<file path="config.mk">
export PLATFORM = ihp-sg13g2
export DESIGN_NAME = fifo_block_accumulator
export DESIGN_NICKNAME = d
export VERILOG_FILES = /design/src/rtl/fifo_block_accumulator.sv
export SDC_FILE = /design/constraint.sdc
export NUM_CORES = 1
export LEC_CHECK = 0
export BUFFER_PORTS_ARGS = -buffer_cell sg13g2_buf_2
export CAP_MARGIN = 20
export CORE_UTILIZATION = 55
export CTS_CLUSTER_SIZE = 8
export DETAILED_ROUTE_END_ITERATION = 7
export GPL_TIMING_DRIVEN = 0
export PLACE_DENSITY = 0.77
export SLEW_MARGIN = 20
export SYNTH_ARGS = -nofsm -noshare
export SYNTH_HDL_FRONTEND = slang
export SYNTH_SLANG_ARGS = --single-unit
</file>
<file path="constraint.sdc">
create_clock -name wb_clk -period 4.2 [get_ports wb_clk]
set_clock_uncertainty 0.1 [all_clocks]
set_input_delay 1.05 -clock wb_clk [delete_from_list [all_inputs] [get_ports wb_clk]]
set_output_delay 1.05 -clock wb_clk [all_outputs]
set_load 0.05 [all_outputs]
</file>
<file path="src/rtl/fifo_block_accumulator.sv">
// Pops samples from an upstream FIFO and sums each group of BLOCK_LEN of them,
// presenting every completed block sum on a valid/ready output.
module fifo_block_accumulator #(
    parameter int DW        = 32,
    parameter int BLOCK_LEN = 16,
    parameter int SIGNED    = 1,
    localparam int SW       = DW + $clog2(BLOCK_LEN),
    localparam int CW       = $clog2(BLOCK_LEN) + 1
) (
    input  logic          wb_clk,
    input  logic          wb_rst,
    input  logic          enable,
    input  logic          clear,
    input  logic          fifo_empty,
    input  logic [DW-1:0] fifo_data,
    output logic          fifo_pop,
    output logic [SW-1:0] sum_data,
    output logic          sum_valid,
    input  logic          sum_ready,
    output logic [CW-1:0] sample_count,
    output logic          busy
);

    typedef enum logic [1:0] {IDLE, FETCH, SETTLE, EMIT} state_t;

    state_t        state;
    logic [SW-1:0] acc;
    logic [CW-1:0] count;
    logic [SW-1:0] sample_ext;

    always_comb begin
        sample_ext = '0;
        if (SIGNED != 0) sample_ext = SW'($signed(fifo_data));
        else             sample_ext = SW'(fifo_data);
    end

    // Pop is combinational so the FIFO advances on the same edge that captures the head word.
    assign fifo_pop     = (state == FETCH) && enable && !fifo_empty && !clear;
    assign busy         = (state != IDLE);
    assign sample_count = count;

    always_ff @(posedge wb_clk or negedge wb_rst) begin
        if (!wb_rst) begin
            state     <= IDLE;
            acc       <= '0;
            count     <= '0;
            sum_data  <= '0;
            sum_valid <= 1'b0;
        end else if (clear) begin
            state     <= IDLE;
            acc       <= '0;
            count     <= '0;
            sum_data  <= '0;
            sum_valid <= 1'b0;
        end else begin
            case (state)
                IDLE: begin
                    if (enable) state <= FETCH;
                end
                FETCH: begin
                    if (!enable) begin
                        state <= IDLE;
                    end else if (!fifo_empty) begin
                        acc   <= acc + sample_ext;
                        count <= count + CW'(1);
                        state <= SETTLE;
                    end
                end
                // Dead cycle lets the FIFO pointer and empty flag catch up with the pop.
                SETTLE: begin
                    if (count == CW'(BLOCK_LEN)) begin
                        sum_data  <= acc;
                        sum_valid <= 1'b1;
                        state     <= EMIT;
                    end else begin
                        state <= FETCH;
                    end
                end
                EMIT: begin
                    if (sum_ready) begin
                        sum_valid <= 1'b0;
                        acc       <= '0;
                        count     <= '0;
                        state     <= enable ? FETCH : IDLE;
                    end
                end
                default: state <= IDLE;
            endcase
        end
    end

endmodule

</file>
==> flow_summary_export.csv, run 1 <==
group,metric,value,unit
worst_setup_path,r2r_start,"acc[9]",
layout,fin_util,65.5,%
cts,worstSkewPairLatency,0.30,ns
worst_setup_path,critPathRequiredTime,3.05,ns
sta,post-route-worst-setup-slack,0.397,ns
routing,dr_iter_0_viols,530,
hold_path,min_delay_path_depth,2,
sta,max_freq,0.263,GHz
logic_synthesis,synth-compound-area-share,19.7,%
global_routing,groute.layer.metal3.usage,15.9,%
floorplan,std_cell_rows,36,
logic_synthesis,dominant_combinational_cell_family_by_area_after_synthesis,"simple AND/OR/NAND/NOR gates",
routing,num_vias,6116,
routing,routed-wl-metal4,1700,um
layout,final_layout_size_suffix_gt1_share,13.5,%
sta,smallest_hold_slack,0.188,ns
hold_path,hold-path-endpoint,"sum_valid",
place,place.gp.congestion,0.478,
cts,cts_made_buffers,17,
worst_setup_path,path_class,"in2out",
place,place_worst_setup_slack,0.405,ns
cts,post_cts_resized,0,
logic_synthesis,synthSimpleGateAreaFrac,29.6,%
sta,timing_worst_slew_pin_value,0.297,ns
flow_run,drv.max_cap_violation_count,0,
sta,hold_viol,0,
worst_setup_path,reg2reg_slack,1.91,ns
floorplan,die_height,174,um
worst_setup_path,critical_path.reg2reg.endpoint,"acc[35]",
routing,viasPerCell,6.58,
floorplan,design.die.area,30400,um2
worst_setup_path,critPathMaxFanout,8,
worst_setup_path,critPathSlowestCell,"sg13g2_or4_1",
worst_setup_path,worstRegToRegCells,14,
sta,number_of_setup_violations_in_the_final_report,0,
floorplan,die-width,174,um
worst_setup_path,crit_family,"buffers and inverters",
routing,route.layer.metal2.wl,12500,um
global_routing,gr-total-overflow,0,
layout,area_delta_synth_final,15.9,%
logic_synthesis,synthesized_instance_count,798,
sta,final_critical_delay_including_setup_and_external_delays,3.80,ns
place,placement.cell_area,11600,um2
place,dp_hpwl,19500,um
cts,numClockSinks,80,
global_routing,grt_most_used_layer,"Metal2",
floorplan,ioPinCount,82,
sta,timing.final.max_slew_violations,0,
worst_setup_path,worst_ep_arrival_time,2.65,ns
layout,final_cell_mix,"140 x sg13g2_nand2_1, 109 x sg13g2_buf_1, 84 x sg13g2_a21oi_1",
logic_synthesis,synth_seq_area_share,36.6,%
worst_setup_path,crit_path_frequent_cell,"sg13g2_buf_1",
logic_synthesis,synth_seq_cells,80,
cts,clock_tree.root_cell,"sg13g2_buf_8",
worst_setup_path,crit_buf_inv,7,
cts,clkSlewWorstSetupHoldPaths,0.03,ns
logic_synthesis,yosys.cell_types.count,37,
cts,postCtsSetupBuffers,0,
floorplan,core_region_area,18900,um2
cts,ctsHoldBuffers,0,
layout,mostFrequentLayoutCell,"sg13g2_nand2_1",
routing,route.detailed.drc,0,
global_routing,first_global_vias,5860,
routing,metal3_length,10200,um
sta,grt_setup_unrepaired,"no",
logic_synthesis,synthXorXnorAreaFrac,4.88,%
routing,avgRoutedWirePerCell,26.3,um
hold_path,worst_hold_path_type,"reg2reg",
worst_setup_path,timing.critical_path.slowest_cell_delay,0.27,ns
global_routing,grt_start_max_net_pins,17,
logic_synthesis,synth.net_count,836,
layout,n_fill_cell,998,
cts,clock_tree.buffer_depth,2,
sta,fanout_violations,1,
global_routing,groute.usage.overall,10.9,%
worst_setup_path,timing.critical_path.to_type,"output port",
place,io_buffers,63,
cts,clock_tree_from_tritoncts,"built",
layout,design_area,12400,um2
sta,timing.slew.headroom,88.2,%
logic_synthesis,post_synth_instance_area,10700,um2
routing,routed_wirelength,24500,um
worst_setup_path,timing.critical_path.from,"clear",
power_and_ir_drop,power_density,165,nW/um2
routing,firstDrtPassIters,4,
layout,net_count_reported_at_finish,970,
logic_synthesis,avgSynthCellArea,13.4,um2
global_routing,metal2_usage,28.7,%
global_routing,gr-usage-metal4,0.816,%
floorplan,floorplan.initialDensity,56.5,%
power_and_ir_drop,leakagePower,480,nW
sta,final.setup.tns,0,ns
hold_path,timing.hold.worst.start,"sum_valid",
logic_synthesis,post_synth_mux_area_share,0.509,%
cts,max_h_tree_level,4,
worst_setup_path,crit_path_start_kind,"primary input",
run_status,failed_checks,"max-fanout violations",
power_and_ir_drop,vdd_drop_max,28.7,mV
floorplan,n_tap_cell,0,
logic_synthesis,count_of_synthesis_stage_warnings_from_yosys,1,
sta,min_period_over_period,90.5,%
global_routing,grt_first_pass_wirelength,38400,um
run_status,status,"finished with violations",
worst_setup_path,cp_cell_sequence,"buf_1 -> or4_1 -> inv_1 -> buf_1 -> buf_1 -> buf_1 -> buf_1 -> buf_2",
layout,diode_insertion_count_for_antenna_repair,0,
routing,remaining_antenna_violation_count,0,
global_routing,antenna_violations_before_repair,0,
-- Yosys cell counts --
library cell	count	area share, %
sg13g2_a21o_1	26	3.1
sg13g2_a21o_2	2	0.27
sg13g2_a21oi_1	84	7.1
sg13g2_a21oi_2	8	1.1
sg13g2_a221oi_1	8	1.1
sg13g2_a22oi_1	6	0.61
sg13g2_and2_1	15	1.3
sg13g2_and3_1	5	0.59
sg13g2_and3_2	1	0.12
sg13g2_and4_1	1	0.14
sg13g2_buf_1	57	3.9
sg13g2_buf_2	13	1.1
sg13g2_buf_4	6	0.81
sg13g2_buf_8	5	1.1
sg13g2_dfrbpq_1	80	37
sg13g2_inv_1	35	1.8
sg13g2_mux2_1	3	0.51
sg13g2_nand2_1	140	9.5
sg13g2_nand2b_1	8	0.68
sg13g2_nand3_1	24	2.0
sg13g2_nand3b_1	12	1.4
sg13g2_nand4_1	17	1.7
sg13g2_nor2_1	40	2.7
sg13g2_nor2_2	1	0.10
sg13g2_nor2b_1	4	0.34
sg13g2_nor3_1	30	2.5
sg13g2_nor3_2	1	0.15
sg13g2_nor4_1	9	0.92
sg13g2_nor4_2	7	1.4
sg13g2_o21ai_1	76	6.4
sg13g2_or2_1	20	1.7
sg13g2_or3_1	13	1.5
sg13g2_or3_2	1	0.14
sg13g2_or4_1	3	0.41
sg13g2_or4_2	1	0.15
sg13g2_xnor2_1	19	2.6
sg13g2_xor2_1	17	2.3
-- cell type report --
cell class	count	area, um2	share of cell area, %
multi-input combinational	602	5850	47.2
sequential	80	3920	31.6
timing repair buffer	115	949	7.65
clock buffer	17	749	6.04
buffer	81	737	5.94
inverter	35	191	1.54
-- tightest hold or removal path, cell delays in order (launching register included) --
cell             delay, ns
sg13g2_dfrbpq_1       0.18
sg13g2_inv_1          0.03
sg13g2_a21oi_1        0.05
-- where the power goes --
| group | switching, mW | internal, mW | total [mW] |
|---|---|---|---|
| registers | 0.00448 | 1.05 | 1.05 |
| logic | 0.112 | 0.0680 | 0.180 |
| clock network | 0.246 | 0.569 | 0.816 |
| total | 0.363 | 1.69 | 2.05 |
-- logic make-up (layout without fill, tap and decap cells) --
group | count (synthesis) | count (layout)
AO/OA/AOI/OAI | 210 | 210
XOR/XNOR | 36 | 36
buffers and inverters | 116 | 248
flip-flops | 80 | 80
multiplexers | 3 | 3
AND/OR/NAND/NOR | 353 | 353
-- metrics by stage --
| step | total power, mW | std cells |
|---|---|---|
| after floorplan | 1.18 | 798 |
| after global placement | 1.22 | 861 |
| after detailed placement | 1.24 | 913 |
| after CTS | 2.06 | 930 |
| after global routing | 2.11 | 930 |
| final | 2.05 | 930 |
-- state kept, by name, indices dropped and copies added (netlist names) --
name,count
acc,36
sum_data,36
sample_count,5
state,2
sum_valid,1
-- layer usage --
layer / vias to the layer above / share of wire, %
Metal1: 3045 / -
Metal2: 2783 / 51
Metal3: 279 / 42
Metal4: 9 / 6.9
Metal5: - / 0.18
-- worst max-delay path by stage --
| stage | to | slack, ns | cells after the start |
|---|---|---|---|
| 2_1_floorplan | fifo_pop | 1.14 | 5 |
| 3_3_place_gp | fifo_pop | 0.61 | 6 |
| 3_5_place_dp | fifo_pop | 0.40 | 8 |
| 4_1_cts | fifo_pop | 0.40 | 8 |
| 5_1_grt | fifo_pop | 0.28 | 8 |
| 6_report | fifo_pop | 0.40 | 8 |
Power figures use the tool's default switching activity.
==> run 2, diff against run 1 <==
Settings changed: ABC_AREA set to 0, GPL_ROUTABILITY_DRIVEN set to 0, RECOVER_POWER set to 100.
==> run 2 against run 1 <==
  * The run still ends with max-fanout violations unresolved
  * First-iteration DRC count decreased by 6.2%
  * Via count increased by 0.62%
  * Sequential share of layout area increased by 0.45 points
  * Hold slack got worse by 0.0010 ns
  * Worst setup slack got worse by 0.032 ns
  * Critical path type unchanged
==> flow_summary_export.csv, run 2 (synthesis gave the netlist of run 1 again) <==
group,metric,value,unit
layout,mostFrequentLayoutCell,"sg13g2_buf_1",
run_status,failed_checks,"max-fanout violations",
sta,final.setup.tns,0,ns
cts,clock_tree.buffer_depth,2,
worst_setup_path,timing.critical_path.from,"enable",
floorplan,n_tap_cell,0,
power_and_ir_drop,power_density,167,nW/um2
cts,clkSlewWorstSetupHoldPaths,0.03,ns
routing,firstDrtPassIters,4,
sta,number_of_setup_violations_in_the_final_report,0,
layout,final_cell_mix,"158 x sg13g2_buf_1, 140 x sg13g2_nand2_1, 90 x sg13g2_a21oi_1",
sta,smallest_hold_slack,0.187,ns
worst_setup_path,cp_cell_sequence,"buf_1 -> nand2_1 -> or4_1 -> inv_1 -> buf_1 -> buf_1 -> buf_1 -> buf_1 -> buf_1",
sta,timing.final.max_slew_violations,0,
worst_setup_path,critical_path.reg2reg.endpoint,"acc[33]",
routing,route.detailed.drc,0,
worst_setup_path,timing.critical_path.to_type,"output port",
layout,final_layout_size_suffix_gt1_share,7.10,%
worst_setup_path,critPathMaxFanout,8,
global_routing,grt_start_max_net_pins,17,
sta,final_critical_delay_including_setup_and_external_delays,3.83,ns
worst_setup_path,crit_path_start_kind,"primary input",
sta,min_period_over_period,91.3,%
routing,num_vias,6154,
cts,cts_made_buffers,17,
worst_setup_path,path_class,"in2out",
global_routing,first_global_vias,5860,
power_and_ir_drop,vdd_drop_max,28.8,mV
layout,net_count_reported_at_finish,970,
cts,post_cts_resized,0,
floorplan,design.die.area,30400,um2
global_routing,antenna_violations_before_repair,0,
worst_setup_path,critPathSlowestCell,"sg13g2_buf_1",
worst_setup_path,crit_family,"buffers and inverters",
cts,numClockSinks,80,
floorplan,core_region_area,18900,um2
worst_setup_path,critPathRequiredTime,3.05,ns
place,io_buffers,63,
floorplan,floorplan.initialDensity,56.5,%
routing,viasPerCell,6.62,
worst_setup_path,r2r_start,"acc[0]",
floorplan,die_height,174,um
cts,ctsHoldBuffers,0,
global_routing,gr-total-overflow,0,
cts,postCtsSetupBuffers,0,
sta,hold_viol,0,
cts,max_h_tree_level,4,
routing,remaining_antenna_violation_count,0,
place,placement.cell_area,11600,um2
floorplan,die-width,174,um
layout,area_delta_synth_final,14.3,%
worst_setup_path,crit_path_frequent_cell,"sg13g2_buf_1",
worst_setup_path,crit_buf_inv,7,
worst_setup_path,worstRegToRegCells,14,
global_routing,grt_first_pass_wirelength,38400,um
layout,fin_util,64.5,%
run_status,status,"finished with violations",
hold_path,worst_hold_path_type,"reg2reg",
power_and_ir_drop,leakagePower,480,nW
worst_setup_path,capture_point_of_the_worst_path,"fifo_pop",
flow_run,drv.max_cap_violation_count,0,
sta,grt_setup_unrepaired,"no",
sta,max_freq,0.261,GHz
routing,dr_iter_0_viols,497,
routing,avgRoutedWirePerCell,26.3,um
place,dp_hpwl,19500,um
sta,timing_worst_slew_pin_value,0.421,ns
floorplan,ioPinCount,82,
worst_setup_path,reg2reg_slack,1.68,ns
worst_setup_path,timing.critical_path.slowest_cell_delay,0.26,ns
floorplan,std_cell_rows,36,
sta,fanout_violations,1,
layout,diode_insertion_count_for_antenna_repair,0,
worst_setup_path,timing.critical_path.depth,9,
cts,worstSkewPairLatency,0.30,ns
layout,design_area,12200,um2
cts,clock_tree_from_tritoncts,"built",
sta,timing.slew.headroom,83.2,%
cts,clock_tree.root_cell,"sg13g2_buf_8",
routing,routed_wirelength,24400,um
worst_setup_path,worst_ep_arrival_time,2.68,ns
global_routing,groute.usage.overall,10.9,%
[run 2: through the flow]
stage                     setup slack, ns  total power [mW]  instances
after floorplan                      1.14              1.18        798
after global placement              0.607              1.22        861
after detailed placement            0.405              1.24        913
after CTS                           0.395              2.06        930
after global routing                0.210              2.10        930
final                               0.365              2.05        930
[run 2: worst min-delay path by stage]
stage,startpoint,end,slack [ns],cells past startpoint
global route,sum_valid,sum_valid,0.21,2
finish,sum_valid,sum_valid,0.19,2
CTS,sum_valid,sum_valid,0.19,2
detailed placement,sum_valid,sum_valid,0.18,2
floorplan,acc[35],sum_data[35],0.18,2
global placement,sum_valid,sum_valid,0.18,2
[run 2: power by group]
part           switching [mW]  internal (mW)
registers             0.00447           1.05
clock network           0.247          0.569
logic                   0.111         0.0654
[run 2: layout make-up]
type / count / area (um2)
Buffer: 81 / 713
Multi-Input combinational cell: 602 / 5790
Clock buffer: 17 / 749
Timing Repair Buffer: 115 / 864
Fill cell: 1033 / 6720
Inverter: 35 / 191
Sequential cell: 80 / 3920
[run 2: routing by layer]
layer	routed length, um	GRT usage, %	vias up
Metal1	-	-	3045
Metal2	12500	28.7	2806
Metal3	10200	15.9	295
Metal4	1660	0.816	8
Metal5	42	0	-
[run 2: worst reg2reg max path: cells and delay by family, from the launching register on]
family / cells / stage delay [ns]
AO/OA/AOI/OAI: 7 / 1.00
buffers and inverters: 3 / 0.40
flip-flops: 1 / 0.18
multiplexers: 1 / 0.22
AND/OR/NAND/NOR: 3 / 0.49
==> run 3, diff against run 2 <==
Settings changed: PLACE_DENSITY 0.77 to unset, PLACE_DENSITY_LB_ADDON set to 0.05.
==> run 3 against run 2 <==
  * The run still ends with max-fanout violations unresolved
  * Hold slack worse by 0.00078 ns
  * Fmax is 0.89% lower
  * Count of clock-buffer cells in the layout stayed put
  * Utilization is 0.14 points lower
  * Flip-flop and latch count stayed put
  * Die area stayed put
  * Global-route usage is 0.14 points higher
  * Critical path depth stayed put
  * Combinational power hardly changed
  * Worst setup slack worse by 0.034 ns
  * First-iteration DRC count is 4.6% lower
  * Via count is 0.89% lower
  * Critical path type unchanged
  * Largest power group unchanged
==> flow_summary_export.csv, run 3 (synthesis gave the netlist of run 1 again) <==
group,metric,value,unit
run_status,status,"finished with violations",
run_status,failed_checks,"max-fanout violations",
global_routing,grt_start_max_net_pins,17,
layout,diode_insertion_count_for_antenna_repair,0,
routing,firstDrtPassIters,5,
global_routing,first_global_vias,5782,
floorplan,std_cell_rows,36,
cts,clock_tree.buffer_depth,2,
layout,mostFrequentLayoutCell,"sg13g2_buf_1",
worst_setup_path,worst_ep_arrival_time,2.72,ns
power_and_ir_drop,cellInternalPower,1.68,mW
cts,post_cts_resized,0,
hold_path,worst_hold_path_type,"reg2reg",
layout,net_count_reported_at_finish,969,
sta,hold_viol,0,
worst_setup_path,critPathRequiredTime,3.05,ns
sta,timing.final.max_slew_violations,0,
routing,num_vias,6099,
layout,area_delta_synth_final,14.0,%
floorplan,core_region_area,18900,um2
cts,ctsHoldBuffers,0,
flow_run,drv.max_cap_violation_count,0,
place,io_buffers,63,
power_and_ir_drop,leakagePower,475,nW
routing,viasPerCell,6.57,
cts,clkSlewWorstSetupHoldPaths,0.03,ns
sta,number_of_setup_violations_in_the_final_report,0,
layout,multi_input_area,5770,um2
layout,n_fill_cell,1040,
layout,final_layout_size_suffix_gt1_share,6.67,%
global_routing,groute.usage.overall,11.1,%
sta,timing.slew.headroom,82.8,%
sta,fanout_violations,1,
power_and_ir_drop,vdd_drop_max,1.69,mV
worst_setup_path,path_class,"in2out",
place,dp_hpwl,19400,um
cts,cts_made_buffers,17,
floorplan,floorplan.initialDensity,56.5,%
cts,max_h_tree_level,4,
power_and_ir_drop,power_frac_clock,40.1,%
worst_setup_path,critPathMaxFanout,8,
global_routing,grt_first_pass_wirelength,38800,um
power_and_ir_drop,net-switching-power,366,uW
sta,timing_worst_slew_pin_value,0.432,ns
global_routing,gr-total-overflow,0,
routing,dr_iter_0_viols,474,
sta,max_freq,0.258,GHz
routing,avgRoutedWirePerCell,26.4,um
cts,clock_tree.root_cell,"sg13g2_buf_8",
worst_setup_path,timing.critical_path.to_type,"output port",
sta,final.setup.tns,0,ns
cts,postCtsSetupBuffers,0,
floorplan,ioPinCount,82,
cts,numClockSinks,80,
routing,remaining_antenna_violation_count,0,
worst_setup_path,crit_path_start_kind,"primary input",
sta,min_period_over_period,92.1,%
power_and_ir_drop,power.sequential.fraction,51.4,%
layout,final_cell_mix,"159 x sg13g2_buf_1, 140 x sg13g2_nand2_1, 91 x sg13g2_a21oi_1",
floorplan,die_height,174,um
cts,clock_tree_from_tritoncts,"built",
routing,route.detailed.drc,0,
sta,final_critical_delay_including_setup_and_external_delays,3.87,ns
routing,routed_wirelength,24500,um
sta,grt_setup_unrepaired,"no",
sta,smallest_hold_slack,0.186,ns
floorplan,n_tap_cell,0,
power_and_ir_drop,power.share.switching,17.8,%
global_routing,antenna_violations_before_repair,0,
cts,worstSkewPairLatency,0.30,ns
floorplan,design.die.area,30400,um2
power_and_ir_drop,combinationalPowerShare,8.5,%
layout,register_area,3920,um2
power_and_ir_drop,power_density,168,nW/um2
floorplan,die-width,174,um
==> run 3: cell type report <==
class                      count  area share, %
clock buffer                  17           6.14
inverter                      35           1.56
buffer                        81           5.83
timing repair buffer         114           7.01
sequential                    80           32.1
multi-input combinational    602           47.3
==> run 3: per-stage QoR <==
step           cell area (um2)  power, mW  util, %  cells  worst slack (ns)
2_1_floorplan            10700       1.18        -    798              1.14
3_3_place_gp             11300       1.22     59.5    861             0.517
3_5_place_dp             11600       1.24     61.5    912             0.316
4_1_cts                  12400       2.06     65.4    929             0.318
5_1_grt                  12200       2.11     64.4    929             0.115
6_report                 12200       2.05     64.4    929             0.331
==> run 3: worst paths after layout <==
path,slack (ns),depth (start not counted),from,to
worst min-delay path,0.19,2,sum_valid,sum_valid
max in group asynchronous,2.27,5,wb_rst,acc[31]
worst min register to register,0.19,2,sum_valid,sum_valid
worst max-delay path,0.33,9,enable,fifo_pop
worst max register to register,1.73,12,acc[0],acc[29]
min in group asynchronous,1.02,2,wb_rst,sum_data[19]
==> run 3: power by group through the flow <==
stage	registers, mW	logic (mW)	clock network, mW
6_report	1.05	0.175	0.821
3_3_place_gp	1.06	0.159	0
2_1_floorplan	1.06	0.115	0
4_1_cts	1.05	0.177	0.831
5_1_grt	1.05	0.194	0.860
3_5_place_dp	1.06	0.176	0
==> run 3: critical path, cell delays in order <==
cell	delay [ns]
sg13g2_buf_1	0.10
sg13g2_nand2_1	0.07
sg13g2_or4_1	0.22
sg13g2_inv_1	0.17
sg13g2_buf_1	0.15
sg13g2_buf_1	0.23
sg13g2_buf_1	0.19
sg13g2_buf_1	0.26
sg13g2_buf_1	0.27
==> run 3: per-layer routing <==
layer	routed length, um	global-route usage [%]	up-vias
Metal5	82	0	-
Metal4	1710	0.534	5
Metal3	10900	16.8	248
Metal2	11800	28.4	2809
Metal1	-	-	3037
